**src/rtl/fetch_sequencer_pkg.sv**
```systemverilog
// Shared types and constants for the instruction-fetch sequencer.
package fetch_sequencer_pkg;

  localparam int unsigned     XLEN             = 32;
  localparam logic [XLEN-1:0] PC_STEP          = 32'd4;
  localparam logic [XLEN-1:0] RESET_PC_DEFAULT = 32'h0000_0000;

  typedef enum logic [1:0] {
    S_IDLE = 2'd0,
    S_REQ  = 2'd1,
    S_WAIT = 2'd2,
    S_DROP = 2'd3
  } state_t;

  typedef struct packed {
    logic [XLEN-1:0] pc;
    logic [XLEN-1:0] instr;
  } fetch_entry_t;

  // Redirect targets are forced onto a word boundary.
  function automatic logic [XLEN-1:0] word_align(input logic [XLEN-1:0] addr);
    return {addr[XLEN-1:2], 2'b00};
  endfunction

endpackage

```
**src/rtl/fetch_sequencer_if.sv**
```systemverilog
// Instruction-memory request/response and decode-side handshake of the fetch sequencer.
interface fetch_sequencer_if;
  import fetch_sequencer_pkg::*;

  logic            imem_req_valid;
  logic            imem_req_ready;
  logic [XLEN-1:0] imem_req_addr;
  logic            imem_rsp_valid;
  logic [XLEN-1:0] imem_rsp_data;

  logic            if_valid;
  logic            if_ready;
  logic [XLEN-1:0] if_pc;
  logic [XLEN-1:0] if_pc_4;
  logic [XLEN-1:0] if_instr;

  modport master (
    output imem_req_valid, imem_req_addr,
    input  imem_req_ready, imem_rsp_valid, imem_rsp_data,
    output if_valid, if_pc, if_pc_4, if_instr,
    input  if_ready
  );

  modport slave (
    input  imem_req_valid, imem_req_addr,
    output imem_req_ready, imem_rsp_valid, imem_rsp_data,
    input  if_valid, if_pc, if_pc_4, if_instr,
    output if_ready
  );

endinterface

```
**src/rtl/fetch_sequencer_fetch_buffer.sv**
```systemverilog
// {pc, instr} FIFO with flush and registered head outputs toward decode.
module fetch_sequencer_fetch_buffer
  import fetch_sequencer_pkg::*;
#(
  parameter  int unsigned DEPTH = 2,
  localparam int unsigned PTR_W = $clog2(DEPTH),
  localparam int unsigned CNT_W = $clog2(DEPTH + 1)
) (
  input  logic              clk,
  input  logic              reset_n,
  input  logic              flush,
  input  logic              push,
  input  fetch_entry_t      push_entry,
  input  logic              pop_ready,
  output logic [CNT_W-1:0]  count,
  output logic              head_valid,
  output logic [XLEN-1:0]   head_pc,
  output logic [XLEN-1:0]   head_pc_4,
  output logic [XLEN-1:0]   head_instr
);

  fetch_entry_t     mem [DEPTH];
  logic [PTR_W-1:0] rd_ptr;
  logic [PTR_W-1:0] wr_ptr;
  logic [PTR_W-1:0] rd_ptr_inc;
  logic [CNT_W-1:0] count_next;
  logic             do_push;
  logic             do_pop;
  logic             head_load;
  fetch_entry_t     head_next;

  assign do_push    = push & ~flush;
  assign do_pop     = head_valid & pop_ready & ~flush;
  assign rd_ptr_inc = rd_ptr + PTR_W'(1);

  // Next head: the entry behind the popped one, or the incoming word when it lands at the front.
  always_comb begin
    head_load = 1'b0;
    head_next = mem[rd_ptr_inc];
    if (flush) begin
      count_next = '0;
    end else begin
      count_next = count + CNT_W'(do_push) - CNT_W'(do_pop);
    end
    if (do_pop) begin
      if (count > CNT_W'(1)) begin
        head_load = 1'b1;
        head_next = mem[rd_ptr_inc];
      end else if (do_push) begin
        head_load = 1'b1;
        head_next = push_entry;
      end
    end else if (do_push && (count == '0)) begin
      head_load = 1'b1;
      head_next = push_entry;
    end
  end

  always_ff @(posedge clk) begin
    if (do_push) begin
      mem[wr_ptr] <= push_entry;
    end
  end

  always_ff @(posedge clk or negedge reset_n) begin
    if (!reset_n) begin
      rd_ptr     <= '0;
      wr_ptr     <= '0;
      count      <= '0;
      head_valid <= 1'b0;
      head_pc    <= '0;
      head_pc_4  <= '0;
      head_instr <= '0;
    end else begin
      count      <= count_next;
      head_valid <= (count_next != '0);
      if (flush) begin
        rd_ptr <= '0;
        wr_ptr <= '0;
      end else begin
        if (do_pop)  rd_ptr <= rd_ptr_inc;
        if (do_push) wr_ptr <= wr_ptr + PTR_W'(1);
      end
      if (head_load) begin
        head_pc    <= head_next.pc;
        head_pc_4  <= head_next.pc + PC_STEP;
        head_instr <= head_next.instr;
      end
    end
  end

endmodule

```
**src/rtl/fetch_sequencer.sv**
```systemverilog
// Fetch PC owner: issues one imem word request at a time, handles redirects, feeds the buffer.
module fetch_sequencer
  import fetch_sequencer_pkg::*;
#(
  parameter logic [XLEN-1:0] RESET_PC  = RESET_PC_DEFAULT,
  parameter int unsigned     BUF_DEPTH = 2
) (
  input  logic              clk,
  input  logic              reset_n,
  input  logic              branch,
  input  logic [XLEN-1:0]   pc_forbranch,
  fetch_sequencer_if.master bus
);

  localparam int unsigned      CNT_W   = $clog2(BUF_DEPTH + 1);
  localparam logic [CNT_W-1:0] DEPTH_C = CNT_W'(BUF_DEPTH);

  state_t           state;
  state_t           state_next;
  logic [XLEN-1:0]  fetch_pc;
  logic [XLEN-1:0]  fetch_pc_next;
  logic [XLEN-1:0]  out_pc;
  logic [XLEN-1:0]  branch_target;
  logic             req_valid;
  logic             accept;
  logic             push;
  logic             pop;
  logic [CNT_W-1:0] count;
  logic [CNT_W-1:0] count_after;
  fetch_entry_t     push_entry;

  assign branch_target = word_align(pc_forbranch);
  assign accept        = (state == S_REQ) & bus.imem_req_ready;
  assign pop           = bus.if_valid & bus.if_ready;
  assign count_after   = count + CNT_W'(1) - CNT_W'(pop);
  assign push_entry    = '{pc: out_pc, instr: bus.imem_rsp_data};

  assign bus.imem_req_valid = req_valid;
  assign bus.imem_req_addr  = fetch_pc;

  // Next state and fetch PC; a redirect overrides any increment on the same edge.
  always_comb begin
    state_next    = state;
    fetch_pc_next = fetch_pc;
    push          = 1'b0;
    case (state)
      S_IDLE: begin
        if (branch || (count < DEPTH_C)) state_next = S_REQ;
      end
      S_REQ: begin
        if (bus.imem_req_ready) begin
          fetch_pc_next = fetch_pc + PC_STEP;
          state_next    = branch ? S_DROP : S_WAIT;
        end else if (branch) begin
          state_next = S_IDLE;
        end
      end
      S_WAIT: begin
        if (bus.imem_rsp_valid) begin
          if (branch) begin
            state_next = S_IDLE;
          end else begin
            push       = 1'b1;
            state_next = (count_after < DEPTH_C) ? S_REQ : S_IDLE;
          end
        end else if (branch) begin
          state_next = S_DROP;
        end
      end
      S_DROP: begin
        if (bus.imem_rsp_valid) state_next = S_IDLE;
      end
      default: state_next = S_IDLE;
    endcase
    if (branch) fetch_pc_next = branch_target;
  end

  always_ff @(posedge clk or negedge reset_n) begin
    if (!reset_n) begin
      state     <= S_IDLE;
      fetch_pc  <= RESET_PC;
      out_pc    <= '0;
      req_valid <= 1'b0;
    end else begin
      state     <= state_next;
      fetch_pc  <= fetch_pc_next;
      req_valid <= (state_next == S_REQ);
      if (accept) out_pc <= fetch_pc;
    end
  end

  fetch_sequencer_fetch_buffer #(
    .DEPTH (BUF_DEPTH)
  ) u_fetch_buffer (
    .clk        (clk),
    .reset_n    (reset_n),
    .flush      (branch),
    .push       (push),
    .push_entry (push_entry),
    .pop_ready  (bus.if_ready),
    .count      (count),
    .head_valid (bus.if_valid),
    .head_pc    (bus.if_pc),
    .head_pc_4  (bus.if_pc_4),
    .head_instr (bus.if_instr)
  );

endmodule

```
**src/flat_wrapper.sv**
```systemverilog
// flat-port wrapper written by rule: the top's interface ports become plain ports
module fetch_sequencer_flat import fetch_sequencer_pkg::*;
#(
  parameter logic [XLEN-1:0] RESET_PC  = RESET_PC_DEFAULT,
  parameter int unsigned     BUF_DEPTH = 2
)
  (clk, reset_n, branch, pc_forbranch, bus_imem_req_valid, bus_imem_req_addr, bus_imem_req_ready, bus_imem_rsp_valid, bus_imem_rsp_data, bus_if_valid, bus_if_pc, bus_if_pc_4, bus_if_instr, bus_if_ready);
  fetch_sequencer_if bus_i ();
  input  logic clk;
  input  logic reset_n;
  input  logic branch;
  input  logic [XLEN-1:0] pc_forbranch;
  output wire logic [$bits(bus_i.imem_req_valid)-1:0] bus_imem_req_valid;
  output wire logic [$bits(bus_i.imem_req_addr)-1:0] bus_imem_req_addr;
  input wire logic [$bits(bus_i.imem_req_ready)-1:0] bus_imem_req_ready;
  input wire logic [$bits(bus_i.imem_rsp_valid)-1:0] bus_imem_rsp_valid;
  input wire logic [$bits(bus_i.imem_rsp_data)-1:0] bus_imem_rsp_data;
  output wire logic [$bits(bus_i.if_valid)-1:0] bus_if_valid;
  output wire logic [$bits(bus_i.if_pc)-1:0] bus_if_pc;
  output wire logic [$bits(bus_i.if_pc_4)-1:0] bus_if_pc_4;
  output wire logic [$bits(bus_i.if_instr)-1:0] bus_if_instr;
  input wire logic [$bits(bus_i.if_ready)-1:0] bus_if_ready;
  assign bus_imem_req_valid = bus_i.imem_req_valid;
  assign bus_imem_req_addr = bus_i.imem_req_addr;
  assign bus_i.imem_req_ready = bus_imem_req_ready;
  assign bus_i.imem_rsp_valid = bus_imem_rsp_valid;
  assign bus_i.imem_rsp_data = bus_imem_rsp_data;
  assign bus_if_valid = bus_i.if_valid;
  assign bus_if_pc = bus_i.if_pc;
  assign bus_if_pc_4 = bus_i.if_pc_4;
  assign bus_if_instr = bus_i.if_instr;
  assign bus_i.if_ready = bus_if_ready;
  fetch_sequencer #(.RESET_PC(RESET_PC), .BUF_DEPTH(BUF_DEPTH)) u_core (.clk(clk), .reset_n(reset_n), .branch(branch), .pc_forbranch(pc_forbranch), .bus(bus_i));
endmodule
```
**config.mk**
```make
export PLATFORM = asap7
export DESIGN_NAME = fetch_sequencer_flat
export DESIGN_NICKNAME = d
export VERILOG_FILES = /design/src/rtl/fetch_sequencer_pkg.sv /design/src/rtl/fetch_sequencer_if.sv /design/src/rtl/fetch_sequencer_fetch_buffer.sv /design/src/rtl/fetch_sequencer.sv /design/src/flat_wrapper.sv
export SDC_FILE = /design/constraint.sdc
export NUM_CORES = 1
export LEC_CHECK = 0
export ABC_AREA = 1
export BUFFER_PORTS_ARGS = -buffer_cell BUFx4_ASAP7_75t_R
export CORE_UTILIZATION = 50
export CORNER = TC
export DETAILED_ROUTE_END_ITERATION = 6
export GPL_ROUTABILITY_DRIVEN = 0
export HOLD_SLACK_MARGIN = 15.0
export PLACE_DENSITY = 0.69
export SKIP_LAST_GASP = 1
export SLEW_MARGIN = 20
export SYNTH_ARGS = -nofsm -noshare
export SYNTH_HDL_FRONTEND = slang
export SYNTH_SLANG_ARGS = --single-unit
export TNS_END_PERCENT = 50
```
**constraint.sdc**
```tcl
# times in ps, capacitances in fF
create_clock -name clk -period 620 [get_ports clk]
set_input_delay 62 -clock clk [delete_from_list [all_inputs] [get_ports clk]]
set_output_delay 62 -clock clk [all_outputs]
set_load 5 [all_outputs]
```
**asap7_excerpts/config.mk**
```make
# Some lines of asap7/config.mk
# The design's config.mk overrides what is set with ?=.
export DONT_USE_CELLS          = *x1p*_ASAP7* *xp*_ASAP7*
export DONT_USE_CELLS          += SDF* ICG*
export MIN_ROUTING_LAYER       ?= M2
export MIN_CLK_ROUTING_LAYER   ?= M4
export MAX_ROUTING_LAYER       ?= M7
```
**asap7_excerpts/tech.lef**
```lef
# Some lines of asap7/lef/asap7_tech_1x_201209.lef
LAYER M1
  TYPE ROUTING ;
  DIRECTION VERTICAL ;
  PITCH 0.036 ;
  WIDTH 0.018 ;
END M1
LAYER M2
  TYPE ROUTING ;
  DIRECTION HORIZONTAL ;
  WIDTH 0.018 ;
  PITCH 0.045 0.036 ;
END M2
LAYER M3
  TYPE ROUTING ;
  DIRECTION VERTICAL ;
  PITCH 0.036 ;
  WIDTH 0.018 ;
END M3
LAYER M4
  TYPE ROUTING ;
  DIRECTION HORIZONTAL ;
  PITCH 0.048 ;
  WIDTH 0.024 ;
END M4
LAYER M5
  TYPE ROUTING ;
  DIRECTION VERTICAL ;
  PITCH 0.048 ;
  WIDTH 0.024 ;
END M5
LAYER M6
  TYPE ROUTING ;
  DIRECTION HORIZONTAL ;
  PITCH 0.064 ;
  WIDTH 0.032 ;
END M6
LAYER M7
  TYPE ROUTING ;
  DIRECTION VERTICAL ;
  PITCH 0.064 ;
  WIDTH 0.032 ;
  TYPE ROUTING ;
  DIRECTION VERTICAL ;
END M7
# Some lines of asap7/lef/asap7sc7p5t_28_R_1x_220121a.lef
SITE asap7sc7p5t
  CLASS CORE ;
  SIZE 0.054 BY 0.270 ;
END asap7sc7p5t
```
**asap7_excerpts/setRC.tcl**
```tcl
# Some lines of asap7/setRC.tcl
# kohm/um and fF/um, for estimates until the routed wires are extracted.
set_layer_rc -layer M2 -resistance 4.62311E-02 -capacitance 1.84542E-01
set_layer_rc -layer M3 -resistance 3.63251E-02 -capacitance 1.53955E-01
set_layer_rc -layer M4 -resistance 2.03083E-02 -capacitance 1.89434E-01
set_layer_rc -layer M5 -resistance 1.93005E-02 -capacitance 1.71593E-01
set_layer_rc -layer M6 -resistance 1.18619E-02 -capacitance 1.76146E-01
set_layer_rc -layer M7 -resistance 1.25311E-02 -capacitance 1.47030E-01
set_wire_rc -signal -resistance 3.23151E-02 -capacitance 1.73323E-01
set_wire_rc -clock -resistance 5.13971E-02 -capacitance 1.44549E-01
```
**asap7_excerpts/cells.lib**
```liberty
/* Excerpt of the cell library that the flow read, with its values unchanged. Cells: for some kinds
   of gate, the type with the most instances after synthesis (run 1). Some cells of the worst setup
   path after synthesis (run 1) are included. Delay tables are given for some arcs of that path.
   Further tables are examples, with their first few index points only. All files have the units and
   conditions of the first. Everything else is left out. */
/* asap7/lib/NLDM/asap7sc7p5t_INVBUF_RVT_TT_nldm_220122.lib.gz */
library (asap7sc7p5t_INVBUF_RVT_TT_nldm_211120) {
  delay_model : table_lookup;
  capacitive_load_unit (1,ff);
  leakage_power_unit : "1pW";
  time_unit : "1ps";
  voltage_unit : "1V";
  input_threshold_pct_fall : 50;
  input_threshold_pct_rise : 50;
  nom_temperature : 25;
  nom_voltage : 0.7;
  output_threshold_pct_fall : 50;
  output_threshold_pct_rise : 50;
  slew_lower_threshold_pct_fall : 10;
  slew_lower_threshold_pct_rise : 10;
  slew_upper_threshold_pct_fall : 90;
  slew_upper_threshold_pct_rise : 90;
  operating_conditions (PVT_0P7V_25C) {
    process : 1;
    temperature : 25;
    voltage : 0.7;
  }
  lu_table_template (delay_template_7x7_x1) {
    variable_1 : input_net_transition;
    variable_2 : total_output_net_capacitance;
  }
  cell (INVx1_ASAP7_75t_R) {
    area : 0.04374;
    leakage_power () {
      value : 51.1588;
    }
    pin (Y) {
      direction : output;
      function : "!A";
    }
    pin (A) {
      direction : input;
      capacitance : 0.619928;
    }
  }
  cell (INVx3_ASAP7_75t_R) {
    area : 0.0729;
    pin (Y) {
      direction : output;
      function : "!A";
      timing () {
        related_pin : "A";
        timing_sense : negative_unate;
        timing_type : combinational;
        cell_fall (delay_template_7x7_x1) {
          index_1 ("5, 10, 20, 40, 80, 160, 320");
          index_2 ("1.44, 2.88, 5.76, 11.52, 23.04, 46.08, 92.16");
          values ( \
            "5.02483, 6.60537, 9.76791, 16.0529, 28.5313, 53.49, 103.442", \
            "6.43062, 8.34563, 11.4836, 17.7814, 30.2874, 55.1746, 105.261", \
            "8.38607, 10.9878, 14.9703, 21.4408, 33.7908, 58.6813, 108.671", \
            "10.9016, 14.5221, 19.9901, 28.1584, 40.9919, 65.9456, 115.663", \
            "14.0775, 19.1248, 26.7309, 38.0251, 54.6368, 79.9239, 129.536", \
            "18.0532, 24.9279, 35.4328, 51.2369, 74.2073, 107.778, 158.647", \
            "22.4354, 31.8208, 46.311, 68.1924, 99.9926, 145.174, 213.178" \
          );
        }
      }
    }
    pin (A) {
      direction : input;
      capacitance : 1.76686;
    }
  }
}
/* asap7/lib/NLDM/asap7sc7p5t_SIMPLE_RVT_TT_nldm_211120.lib.gz */
library (asap7sc7p5t_SIMPLE_RVT_TT_nldm_211120) {
  lu_table_template (delay_template_7x7_x1) {
    variable_1 : input_net_transition;
    variable_2 : total_output_net_capacitance;
  }
  power_lut_template (power_template_7x7_x1) {
    variable_1 : input_transition_time;
    variable_2 : total_output_net_capacitance;
  }
  cell (NAND2x1_ASAP7_75t_R) {
    area : 0.08748;
    leakage_power () {
      value : 91.2355;
    }
    pin (Y) {
      direction : output;
      function : "(!A) + (!B)";
      timing () {
        related_pin : "A";
        timing_sense : negative_unate;
        timing_type : combinational;
        cell_fall (delay_template_7x7_x1) {
          index_1 ("5, 10, 20, 40, 80, 160, 320");
          index_2 ("0.72, 1.44, 2.88, 5.76, 11.52, 23.04, 46.08");
          values ( \
            "7.47976, 9.5856, 13.7298, 21.9732, 38.4309, 71.3278, 137.124", \
            "8.81233, 10.9406, 15.108, 23.3538, 39.8414, 72.7334, 138.525", \
            "10.6367, 13.1409, 17.5877, 25.8649, 42.3261, 75.2554, 141.041", \
            "13.2224, 16.3091, 21.5071, 30.6774, 47.2905, 80.2345, 145.816", \
            "16.2852, 20.5129, 27.1652, 38.1793, 56.6533, 89.7456, 155.222", \
            "19.0939, 25.0875, 34.4201, 48.9438, 71.4605, 108.493, 174.931", \
            "19.7212, 28.5903, 42.0332, 62.3251, 92.2146, 137.981, 212.166" \
          );
        }
      }
      internal_power () {
        related_pin : "B";
        rise_power (power_template_7x7_x1) {
          index_1 ("5, 10, 20");
          index_2 ("0.72, 1.44, 2.88");
          values ( \
            "0.193895, 0.201608, 0.207855", \
            "0.186267, 0.19231, 0.1993", \
            "0.178721, 0.183319, 0.190284" \
          );
        }
      }
    }
    pin (A) {
      direction : input;
      capacitance : 0.990183;
    }
    pin (B) {
      direction : input;
      capacitance : 0.990331;
    }
  }
  cell (NOR2x1_ASAP7_75t_R) {
    area : 0.08748;
    leakage_power () {
      value : 82.0628;
    }
    pin (Y) {
      direction : output;
      function : "(!A * !B)";
      internal_power () {
        related_pin : "B";
        rise_power (power_template_7x7_x1) {
          index_1 ("5, 10, 20");
          index_2 ("0.72, 1.44, 2.88");
          values ( \
            "0.228081, 0.232551, 0.235763", \
            "0.22085, 0.227728, 0.229636", \
            "0.215885, 0.21955, 0.223622" \
          );
        }
      }
    }
    pin (A) {
      direction : input;
      capacitance : 1.00136;
    }
    pin (B) {
      direction : input;
      capacitance : 1.01718;
    }
  }
  cell (OR3x1_ASAP7_75t_R) {
    area : 0.08748;
    pin (Y) {
      direction : output;
      function : "(A) + (B) + (C)";
      timing () {
        related_pin : "A";
        timing_sense : positive_unate;
        timing_type : combinational;
        cell_fall (delay_template_7x7_x1) {
          index_1 ("5, 10, 20, 40, 80, 160, 320");
          index_2 ("0.72, 1.44, 2.88, 5.76, 11.52, 23.04, 46.08");
          values ( \
            "25.7458, 29.3404, 35.2803, 45.5561, 64.7056, 102.143, 176.808", \
            "26.7856, 30.3813, 36.3023, 46.604, 65.7187, 103.179, 177.828", \
            "29.6559, 33.2429, 39.1567, 49.4658, 68.614, 106.062, 180.722", \
            "35.1281, 38.7962, 44.7739, 55.0552, 74.2353, 111.694, 186.353", \
            "43.2963, 47.0516, 53.1983, 63.8639, 83.2008, 120.714, 195.362", \
            "55.0486, 59.0514, 65.3853, 75.8466, 95.5756, 133.269, 208.129", \
            "72.1277, 76.5694, 83.3569, 94.335, 113.851, 151.605, 226.904" \
          );
        }
      }
    }
    pin (A) {
      direction : input;
      capacitance : 0.591509;
    }
    pin (B) {
      direction : input;
      capacitance : 0.553062;
    }
    pin (C) {
      direction : input;
      capacitance : 0.553348;
    }
  }
}
```
== Use of the excerpt's cells after synthesis (run 1) ==
Instances and area
  INVx1: number 257, area 11.241 um^2
  NAND2x1: number 229, area 20.033 um^2
  NOR2x1: number 198, area 17.321 um^2
  OR3x1: number 7, area 0.612 um^2
  INVx3: number 2, area 0.146 um^2
  other types (37): number 1146, area 192.529 um^2
  all cells: number 1839, area 241.882 um^2

== Worst setup path after synthesis (run 1), arc by arc ==
OpenSTA, ideal clock, no wires.
Start of the path
  path type: register to register
  launch clock arrival: 0.0 ps
Arcs
  DFFASRHQNx1: timing arc CLK to QN, transitions rise to fall, input transition 0.0 ps, load 1.77 fF, cell delay 58.5 ps, output arrival 58.5 ps
  INVx3: timing arc A to Y, transitions fall to rise, input transition 30.1 ps, load 7.04 fF, cell delay 22.0 ps, output arrival 80.5 ps
  NAND2x2: timing arc B to Y, transitions rise to fall, input transition 27.3 ps, load 5.01 fF, cell delay 18.5 ps, output arrival 99.0 ps
  OAI21x1: timing arc A2 to Y, transitions fall to rise, input transition 22.9 ps, load 1.20 fF, cell delay 16.8 ps, output arrival 115.8 ps
  BUFx6f: timing arc A to Y, transitions rise to rise, input transition 20.2 ps, load 9.06 fF, cell delay 24.6 ps, output arrival 140.4 ps
  INVx3: timing arc A to Y, transitions rise to fall, input transition 17.7 ps, load 4.64 fF, cell delay 12.7 ps, output arrival 153.1 ps
  BUFx12f: timing arc A to Y, transitions fall to fall, input transition 14.5 ps, load 10.52 fF, cell delay 21.6 ps, output arrival 174.7 ps
  BUFx6f: timing arc A to Y, transitions fall to fall, input transition 11.6 ps, load 10.87 fF, cell delay 23.9 ps, output arrival 198.6 ps
  OAI21x1: timing arc A1 to Y, transitions fall to rise, input transition 17.0 ps, load 0.99 fF, cell delay 15.2 ps, output arrival 213.8 ps
  NAND2x1: timing arc A to Y, transitions rise to fall, input transition 18.2 ps, load 3.48 fF, cell delay 18.9 ps, output arrival 232.6 ps
  NAND2x1: timing arc A to Y, transitions fall to rise, input transition 27.5 ps, load 1.98 fF, cell delay 23.6 ps, output arrival 256.2 ps
  NOR2x1: timing arc A to Y, transitions rise to fall, input transition 27.6 ps, load 3.03 fF, cell delay 24.3 ps, output arrival 280.6 ps
  NAND2x2: timing arc B to Y, transitions fall to rise, input transition 28.7 ps, load 2.92 fF, cell delay 19.5 ps, output arrival 300.1 ps
  NOR2x1: timing arc B to Y, transitions rise to fall, input transition 21.9 ps, load 1.64 fF, cell delay 16.0 ps, output arrival 316.1 ps
  OR3x1: timing arc A to Y, transitions fall to fall, input transition 23.0 ps, load 0.99 fF, cell delay 31.8 ps, output arrival 347.9 ps
  NAND2x1: timing arc B to Y, transitions fall to rise, input transition 13.9 ps, load 0.56 fF, cell delay 10.7 ps, output arrival 358.6 ps
End of the path
  arrival time: 358.6 ps
  data required time: 596.0 ps
  path slack: 237.4 ps

==> run metrics, run 1 <==
CTS H-tree lvls=1; floorplan core area=around 480 µm²; 1st-pass router iterations=4; gr usage total=0.104; final global-route overflow total=0; Clock Latency Late Sink=~90 ps; Boundary Pins=200; final worst setup slack=132 ps; DRC Markers=0; Slew Viols, Final=0; final WL=between 5000 and 6000 µm; register bit count reported by yosys=between 200 and 300; R2R Path Start=u_core.state[1]; fraction of layout instances using a drive strength above 1=0.246; status=finished clean; number of global-route vias before repair=between 15,000 and 20,000; post-synthesis cell area=242 µm²; R2R cell count=10; final instance area=275 µm²; fill count=around 2,500; worst rel slew slack=0.310; max-cap violations=0; critical path type=reg -> reg; vias=between 15,000 and 20,000; Worst IR Drop VDD=6070 µV; die width=24.0 µm; type of origin of the critical path=flop; IO buf count=between 150 and 200; Die Y=about 24 µm; most frequent cell after synthesis=INVx1; worst setup path start=u_core.state[1]; Period minus WS final=488 ps; CTS clk-pin slew, worst paths=between 20 and 25 ps; post-route clock skew=between 10 and 15 ps; mean area per synthesized cell=0.132 µm²; Num CTS Buffers=17; R2R Setup Slk=132 ps; CP endpoint kind=flop; worst-path fanout max=38; Clock Path Buffers=3; fraction of registers with async set/reset=0.563; warnings from Yosys=1; Top FF cell, synth=DFFASRHQNx1; initial core utilization=0.504; hold slack=about 19 ps; Mapped Cells=1,839; Pwr Density=between 10,000 and 15,000 nW/µm²; Vias per Instance=about 7; nets=2,232; Place WS=106 ps; drt wl/cell=2.16 µm; worst r2r dst=u_core.u_fetch_buffer.head_pc[28]; setup_tns=0 ps; Fin. Hold Viols=0; first-pass GRT wire length=about 8000 µm; RSZ-0062 raised after global routing=false; postcts setup bufs=0; Worst EP required=684 ps; largest net degree at the start of global routing=between 80 and 90; area post-placement=between 200 and 300 µm²; Total Power=a little under 3 mW; number of DRC markers in iteration 0=352; CTS resizes=0; DPL Wire Length=~3400 µm; Commonest cells post-synth=INVx1, NAND2x1, NOR2x1, AO21x1, DFFASRHQNx1; Die Area=576 µm²; fin cells=roughly 2,300; cell total after placement=around 2,300; Synth area leaders=DFFASRHQNx1, DFFHQNx1, NAND2x1; Syn-to-layout area delta=13.6%; Lkg Pwr=222 nW; Max Clk Rate=2050 MHz; worst slew pin tran=221 ps; ANT cells=0; CTS tree=done; Rows=81; period utilization=0.786; Clock Sink Count=284; cell accounting for the most synthesized area=DFFASRHQNx1; Hold Path Class=in -> reg; Core Util, Final=0.573; final setup fails=0; sequential-to-total area share from yosys stat=0.400; Yosys cell types=42; Yosys top cell area share=0.251; Worst Setup EP=u_core.u_fetch_buffer.head_pc[28]; cell at the root of the clock tree=BUFx8; CP arrival=551 ps; Routed Antenna Nets=0
-- registers in the layout (all words and copies together) (netlist names) --
signal	flops
u_core.u_fetch_buffer.head_pc_4	30
u_core.state	2
u_core.u_fetch_buffer.head_pc	30
u_core.out_pc	30
u_core.u_fetch_buffer.wr_ptr	1
u_core.u_fetch_buffer.mem	124
u_core.u_fetch_buffer.rd_ptr	1
u_core.bus.imem_req_valid	1
u_core.u_fetch_buffer.head_valid	1
u_core.u_fetch_buffer.head_instr	32
u_core.bus.imem_req_addr	30
u_core.u_fetch_buffer.count	2
-- worst min-delay path by stage --
stage	cells past startpoint	slack, ps	from	endpoint
6_report	4	19	pc_forbranch[25]	u_core.bus.imem_req_addr[25]
2_1_floorplan	0	41	reset_n	u_core.bus.imem_req_addr[10]
3_3_place_gp	1	58	u_core.u_fetch_buffer.head_pc[2]	u_core.u_fetch_buffer.head_pc[2]
3_5_place_dp	1	59	u_core.u_fetch_buffer.head_pc_4[14]	u_core.u_fetch_buffer.head_pc_4[14]
5_1_grt	4	15	pc_forbranch[25]	u_core.bus.imem_req_addr[25]
4_1_cts	3	15	pc_forbranch[2]	u_core.bus.imem_req_addr[2]
-- final cells by class --
type / count / area, µm² / share of cell area
Clock buffer: 21 / 5.85 / 0.0213
Clock inverter: 7 / 0.525 / 0.00191
Inverter: 262 / 11.7 / 0.0424
Multi-Input combinational cell: 1171 / 122 / 0.444
Sequential cell: 284 / 96.8 / 0.352
Tap cell: 162 / 4.72 / 0.0172
Tie cell: 166 / 7.26 / 0.0264
Timing Repair Buffer: 260 / 25.9 / 0.0943
-- report_power, final --
| part | switching [mW] | total, mW | leakage [nW] | internal, mW |
|---|---|---|---|---|
| combinational | 0.899 | 1.52 | 158 | 0.623 |
| sequential | 0.142 | 1.01 | 54.5 | 0.872 |
| clock | 0.193 | 0.397 | 9.67 | 0.204 |
| total | 1.23 | 2.93 | 222 | 1.70 |
-- cell families (layout without fill, tap and decap cells) --
kind of cell              Yosys count  after routing  share of synthesized area
and+or+nand+nor                   655            655                      0.270
DFF                               284            284                      0.400
AOI/OAI and AO/OA                 490            490                      0.218
xor gates and xnor gates           26             26                     0.0173
other                               2            166                   0.000362
buffers and inverters             382            550                     0.0945
-- metal layers --
metal	global-route usage	vias up	wire, µm
M3	0.196	989	2300
M1	-	6393	-
M6	0	0	0
M4	0.0219	121	488
M2	0.276	9272	2140
M5	0.0172	0	109
M7	0	-	0
-- worst max-delay path, cell delays in order, from the launching register on --
cell and delay (ps):
DFFASRHQNx1 68, INVx1 24, NAND2x2 28, NOR2x2 23, NAND2x2 16, NOR2x1 21
AO21x2 56, INVx3 65, BUFx16f 46, BUFx3 38, AO21x1 24
-- timing repair --
| action | 4_1_cts | 5_1_grt |
|---|---|---|
| setup endpoints to repair | 0 | 0 |
| hold buffers | 44 | 2 |
| endpoints found under the hold margin | 88 | 2 |
-- layout by cell type, fill, tap and decap left out, types with 64 or more instances in the layout --
| cell type | synthesis | final |
|---|---|---|
| AO21x1 | 173 | 173 |
| BUFx4 | 0 | 191 |
| DFFASRHQNx1 | 160 | 160 |
| DFFHQNx1 | 124 | 124 |
| INVx1 | 257 | 256 |
| NAND2x1 | 229 | 229 |
| NAND3x1 | 64 | 64 |
| NOR2x1 | 198 | 198 |
| OA21x2 | 113 | 113 |
| OAI21x1 | 86 | 86 |
| TIEHIx1 | 1 | 160 |
Power figures use the tool's default switching activity.
==> inputs of run 2 (changes only) <==
PLACE_DENSITY = 0.72   (was 0.69)
clock period = 412 ps   (was 620 ps; I/O delays follow)
==> run 2 against run 1 <==
  * Count of clock-buffer cells in the layout up 5
  * Total power up 56%
  * Worst setup slack got worse by 130 ps
  * Non-clock buffer count is 175 higher
  * Fmax is 21% higher
  * Largest cell class unchanged
  * Largest power group unchanged
  * Clock skew rose by 0.39 ps
==> run metrics, run 2 (synthesis results as in run 1) <==
DPL Wire Length=3640 µm (+5.6%); Lkg Pwr=246 nW (+11%); vias=17,600 (+4.8%); period utilization=0.982 (+0.196); critical path type=reg -> reg; hold path cells=4 (unchanged); R2R Path Start=u_core.state[1]; Gate power share=0.528 (+0.009); number of DRC markers in iteration 0=459 (+30%); Vias per Instance=7.00 (-2.6%); setup_tns=0 ps (unchanged); fraction of layout instances using a drive strength above 1=0.305 (+0.0585); Rows=81 (unchanged); DRC Markers=0 (unchanged); initial core utilization=0.504 (unchanged); number of global-route vias before repair=16,100 (+6.0%); CP arrival=483 ps (-68 ps); worst r2r dst=u_core.u_fetch_buffer.head_pc[28]; Max Clk Rate=2470 MHz (+21%); max-cap violations=0 (unchanged); type of origin of the critical path=flop; routed length on M3=2410 µm (+4.9%); Top reg by flops=u_core.u_fetch_buffer.mem; post-route clock skew=11.6 ps (+0.386 ps); CP bufs+invs=3 (-1); ANT cells=0 (unchanged); Worst path max stage delay=69 ps (about the same); drt wl/cell=2.06 µm (-4.4%); Pwr Density=15,700 nW/µm² (+47%); 1st-pass router iterations=6 (+2); first-pass GRT wire length=8220 µm (+3.1%); max reg flops=124 (unchanged); Flop pwr share=0.334 (-0.012); Routed Antenna Nets=0 (unchanged); worst rel slew slack=0.325 (+0.0155); floorplan core area=479 µm² (unchanged); Slew Viols, Final=0 (unchanged); CP most frequent cell=NAND2x2; gr usage total=0.107 (+0.00262); Clock Path Buffers=3 (unchanged); largest net degree at the start of global routing=72 (-19%); commonest cells after routing, fill and taps aside=INVx1, NAND2x1, NOR2x1; worst-path fanout max=71 (+87%); Die Y=24.0 µm (unchanged); final WL=5180 µm (+2.9%); net load switching power=1.89 mW (+53%); sum of routed wire segments on M2=2120 µm (-0.89%); cell internal pwr=2.68 mW (+58%); hold wc startpoint=bus_imem_rsp_data[21]; Fin. Hold Viols=0 (unchanged); Hold EP=u_core.u_fetch_buffer.head_instr[21]; clock network power share=0.138 (+0.003); most common cell after layout, fill and taps aside=INVx1; Boundary Pins=200 (unchanged); nets=2,407 (+7.8%); CTS tree=done; top flop regs=u_core.u_fetch_buffer.mem: 124 flops, u_core.u_fetch_buffer.head_instr: 32 flops; RSZ-0062 raised after global routing=false; Clock Sink Count=284 (unchanged); area post-placement=271 µm² (+2.5%); Syn-to-layout area delta=20.2%; worst slew pin tran=216 ps (-4.95 ps); status=finished clean; Num CTS Buffers=17 (unchanged); worst path cell trace=INVx2 > NAND2x2 > NOR2x2 > NAND2x2 > BUFx3 > NOR2x1 > AO21x2 > BUFx10 > AND2x2 > AO21x1; Worst IR Drop VDD=11,000 µV (+81%); Worst EP required=491 ps (-193 ps); Period minus WS final=405 ps (-83.0 ps); M4 Routed Length=525 µm (+7.6%); final setup fails=0 (unchanged); R2R cell count=10 (unchanged); IO buf count=191 (unchanged); final global-route overflow total=0 (unchanged); CP endpoint kind=flop; fill count=2,510 (+0.080%); Switching Share=0.413 (-0.00737); Crit path max-delay family=simple AND/OR/NAND/NOR gates; final instance area=291 µm² (+5.8%); slowest stage cell on the critical path=DFFASRHQNx1; Core Util, Final=0.607 (+0.0333); Register Area=96.8 µm² (unchanged); R2R Setup Slk=7 ps (-125 ps); multi-input logic area=122 µm² (+0.24%); cell at the root of the clock tree=BUFx8; CTS H-tree lvls=1 (unchanged); die width=24.0 µm (unchanged); CTS clk-pin slew, worst paths=17 ps (-3 ps); Hold Path Class=in -> reg; Die Area=576 µm² (unchanged); Clock Latency Late Sink=92 ps (+2 ps)
==> run 2: layout make-up <==
cell class | instances | share of cell area
Multi-Input combinational cell | 1171 | 0.421
Sequential cell | 284 | 0.333
Timing Repair Buffer | 435 | 0.141
Inverter | 262 | 0.0402
Tie cell | 166 | 0.0250
Clock buffer | 26 | 0.0228
Tap cell | 162 | 0.0162
Clock inverter | 4 | 0.00125
==> run 2: timing repair <==
action                     in CTS  in global routing
hold endpoints to repair      190                 20
setup buffers                   1                  5
hold buffers                  143                 15
setup endpoints to repair       3                 34
cloned                          0                  0
pin swaps                       2                  7
==> run 2: per-stage QoR <==
| step | power (mW) | hold WS, ps | cells | worst slack (ps) |
|---|---|---|---|---|
| after floorplan | 3.37 | 20.0 | 2003 | 29.4 |
| after global placement | 3.88 | 57.1 | 2316 | 7.82 |
| after detailed placement | 3.91 | 58.6 | 2316 | 4.92 |
| after CTS | 4.57 | 15.1 | 2490 | 3.64 |
| after global routing | 4.73 | 15.0 | 2510 | 0.0536 |
| final | 4.57 | 18.3 | 2510 | 7.44 |
==> run 2: worst register-to-register path, stage delays in order (launching register included) <==
cell and delay [ps]:
DFFASRHQNx1 69, INVx2 18, NAND2x2 27, NOR2x2 24, NAND2x2 22, BUFx3 29
NOR2x1 21, AO21x2 40, BUFx10 42, AND2x2 80, AO21x1 24
==> run 2: worst max path at each step <==
stage	from	to	cells after the start
after detailed placement	u_core.state[1]	u_core.u_fetch_buffer.head_pc_4[15]	13
after floorplan	u_core.u_fetch_buffer.head_valid	u_core.u_fetch_buffer.head_pc_4[17]	15
after CTS	u_core.state[1]	u_core.u_fetch_buffer.head_pc_4[24]	12
final	u_core.state[1]	u_core.u_fetch_buffer.head_pc[28]	10
after global placement	u_core.state[1]	u_core.u_fetch_buffer.head_pc_4[16]	13
after global routing	u_core.state[1]	u_core.u_fetch_buffer.head_pc_4[24]	13
==> run 2: power by group through the flow <==
stage	combinational [mW]	clock, mW	sequential, mW
2_1_floorplan	1.86	0	1.52
3_3_place_gp	2.34	0	1.55
3_5_place_dp	2.36	0	1.55
4_1_cts	2.41	0.639	1.53
5_1_grt	2.53	0.662	1.54
6_report	2.41	0.630	1.53
==> run 2: metal layers <==
metal,global-route usage,up-vias,share of wire
M1,-,6744,-
M2,0.276,9639,0.41
M3,0.205,1063,0.46
M4,0.0223,131,0.10
M5,0.0193,0,0.024
M6,0,0,0
M7,0,-,0
==> inputs of run 3 (changes only) <==
ABC_AREA = 0   (was 1)
CTS_CLUSTER_DIAMETER = 15   (was default)
PLACE_DENSITY = 0.7   (was 0.72)
clock period = 511 ps   (was 412 ps; I/O delays follow)
==> run 3 against run 2 <==
  * Register-to-register slack improved by 58 ps
  * Hold slack gained 6.9 ps
  * Count of clock-buffer cells in the layout is 41 higher
  * Critical path type unchanged
  * Critical endpoint is now u_core.u_fetch_buffer.head_pc_4[31]
  * Highest routed layer unchanged
==> run metrics, run 3 <==
worst-path fanout max=11 (-85%); postcts setup bufs=0 (-1); CTS clk-pin slew, worst paths=15 ps (-2 ps); status=finished clean; Syn-to-layout area delta=22.9%; largest net degree at the start of global routing=57 (-21%); Lkg Pwr=221 nW (-10%); Hold Path Class=in -> reg; gr usage total=0.112 (+0.00536); max reg flops=124 (unchanged); Yosys top cell area share=0.284 (+0.0336); nets=2,119 (-12%); CP endpoint kind=flop; CTS H-tree lvls=2 (+1); cell internal pwr=2.15 mW (-20%); Boundary Pins=200 (unchanged); IO buf count=191 (unchanged); hold path cells=5 (+1); CP arrival=523 ps (+40 ps); net load switching power=1.25 mW (-34%); period utilization=0.873 (-0.109); M4 Routed Length=496 µm (-5.5%); Register Area=96.8 µm² (unchanged); DRC Markers=0 (unchanged); Max Clk Rate=2240 MHz (-9.3%); commonest cells after routing, fill and taps aside=BUFx4, BUFx2, INVx1; Top FF cell, synth=DFFASRHQNx1; mean area per synthesized cell=0.137 µm² (+4.2%); multi-input logic area=100 µm² (-18%); Yosys cell types=42 (unchanged); Gate power share=0.459 (-0.069); Place WS=76.5 ps (+71.6 ps); Top reg by flops=u_core.u_fetch_buffer.mem; most frequent cell after synthesis=INVx1; Worst IR Drop VDD=4610 µV (-58%); Slew Viols, Final=0 (unchanged); number of global-route vias before repair=14,600 (-9.6%); setup_tns=0 ps (unchanged); Pwr Density=13,000 nW/µm² (-17%); final worst setup slack=65.1 ps (+57.7 ps); ANT cells=0 (unchanged); Switching Share=0.368 (-0.0453); warnings from Yosys=1 (unchanged); cell accounting for the most synthesized area=DFFASRHQNx1; drt wl/cell=2.15 µm (+4.2%); CTS tree=done; Clock Sink Count=284 (unchanged); Synth area leaders=DFFASRHQNx1, DFFHQNx1, OA21x2; Die Area=513 µm² (-11%); Num CTS Buffers=38 (+21); worst rel slew slack=0.499 (+0.174); Die Y=22.7 µm (-5.6%); type of origin of the critical path=flop; floorplan core area=423 µm² (-12%); Vias per Instance=7.16 (+2.3%); critical path type=reg -> reg; Flop pwr share=0.377 (+0.043); post-synthesis cell area=213 µm² (-12%); DPL Wire Length=3270 µm (-10%); initial core utilization=0.504 (-0.000544); max-cap violations=0 (unchanged); routed length on M3=2310 µm (-4.2%); Mapped Cells=1,557 (-15%); Clock Path Buffers=3 (unchanged); post-route clock skew=6.23 ps (-5.42 ps); Routed Antenna Nets=0 (unchanged); cell at the root of the clock tree=BUFx4; Commonest cells post-synth=INVx1, DFFASRHQNx1, AO21x1, AND2x2, DFFHQNx1; first-pass GRT wire length=7500 µm (-8.8%); worst slew pin tran=160 ps (-55.6 ps); register bit count reported by yosys=284 (unchanged); RSZ-0062 raised after global routing=false; fraction of layout instances using a drive strength above 1=0.404 (+0.0993); sequential-to-total area share from yosys stat=0.454 (+0.0536); most common cell after layout, fill and taps aside=BUFx4; Worst EP required=588 ps (+98 ps); final global-route overflow total=0 (unchanged); R2R cell count=7 (-3); clock network power share=0.164 (+0.026); Fin. Hold Viols=0 (unchanged); die width=22.7 µm (-5.6%); final WL=4800 µm (-7.4%); 1st-pass router iterations=4 (-2); vias=16,000 (-9.1%); Clock Latency Late Sink=98 ps (+6 ps); top flop regs=u_core.u_fetch_buffer.mem: 124 flops, u_core.u_fetch_buffer.head_instr: 32 flops; final setup fails=0 (unchanged); Rows=76 (-6.2%); fill count=2,225 (-11%); fraction of registers with async set/reset=0.563 (unchanged); number of DRC markers in iteration 0=346 (-25%); Period minus WS final=446 ps (+41.3 ps); sum of routed wire segments on M2=1860 µm (-12%)
-- run 3: changes by cell type after synthesis, moves of 53 or more --
cell,previous run,this run
NOR2x1,198,58
NAND2x1,229,94
INVx1,257,166
AND2x2,49,128
OR3x1,7,79
OAI21x1,86,22
NAND3x1,64,6
AOI21x1,15,68
-- run 3: logic make-up after synthesis --
group                     Yosys count  share of synthesized area
and+or+nand+nor                   508                      0.215
xor gates and xnor gates           35                     0.0263
buffers and inverters             287                     0.0759
DFF                               284                      0.454
other                               2                   0.000410
AOI/OAI and AO/OA                 441                      0.229
-- run 3: stage by stage --
step	hold WS [ps]	util	instance area [µm²]	total power [mW]	instances
finish	25.2	0.619	262	3.40	2230
global route	19.3	0.619	262	3.51	2230
CTS	15.0	0.616	261	3.41	2218
detailed placement	51.7	0.567	240	2.80	1986
global placement	51.3	0.567	240	2.79	1986
floorplan	29.9	-	220	2.47	1721
-- run 3: final cells by class --
type,count,share of cell area
repair buffers,403,0.140
flip-flops and latches,284,0.369
well taps,152,0.0169
clock buffers,67,0.0345
clock inverters,2,0.000612
multi-input cells,984,0.382
inverters,172,0.0291
tie cells,166,0.0277
-- run 3: critical path, stage by stage, from the launching register on --
cell	delay, ps
DFFASRHQNx1	77
INVx2	20
OR5x1	75
OR3x2	55
AOI22x1	33
AND4x1	83
AND4x1	46
OA211x2	27
-- run 3: metal layers --
metal	track usage	share of wire
M6	0	0
M7	0	0
M5	0.0203	0.027
M2	0.271	0.39
M3	0.226	0.48
M4	0.0304	0.10
-- run 3: power by group through the flow --
| stage | clock, mW | combinational (mW) | sequential (mW) |
|---|---|---|---|
| floorplan | 0 | 1.20 | 1.26 |
| global placement | 0 | 1.49 | 1.30 |
| detailed placement | 0 | 1.50 | 1.30 |
| CTS | 0.565 | 1.56 | 1.28 |
| global route | 0.588 | 1.62 | 1.30 |
| finish | 0.559 | 1.56 | 1.28 |
-- run 3: worst paths after layout --
kind                                                  start  slack [ps]                                  end
hold / removal                                       branch          25         u_core.u_fetch_buffer.wr_ptr
hold reg to reg            u_core.u_fetch_buffer.mem[1][36]          52     u_core.u_fetch_buffer.mem[1][36]
setup / recovery                            u_core.state[0]          65  u_core.u_fetch_buffer.head_pc_4[31]
max in group asynchronous                           reset_n         378    u_core.u_fetch_buffer.head_pc[20]
min in group asynchronous                           reset_n          40  u_core.u_fetch_buffer.head_instr[8]
setup reg to reg                            u_core.state[0]          65  u_core.u_fetch_buffer.head_pc_4[31]
-- run 3: timing repair --
action	CTS	global route
gates resized for setup	0	0
hold buffers	163	10
setup endpoints to repair	0	0
hold endpoints to repair	165	10
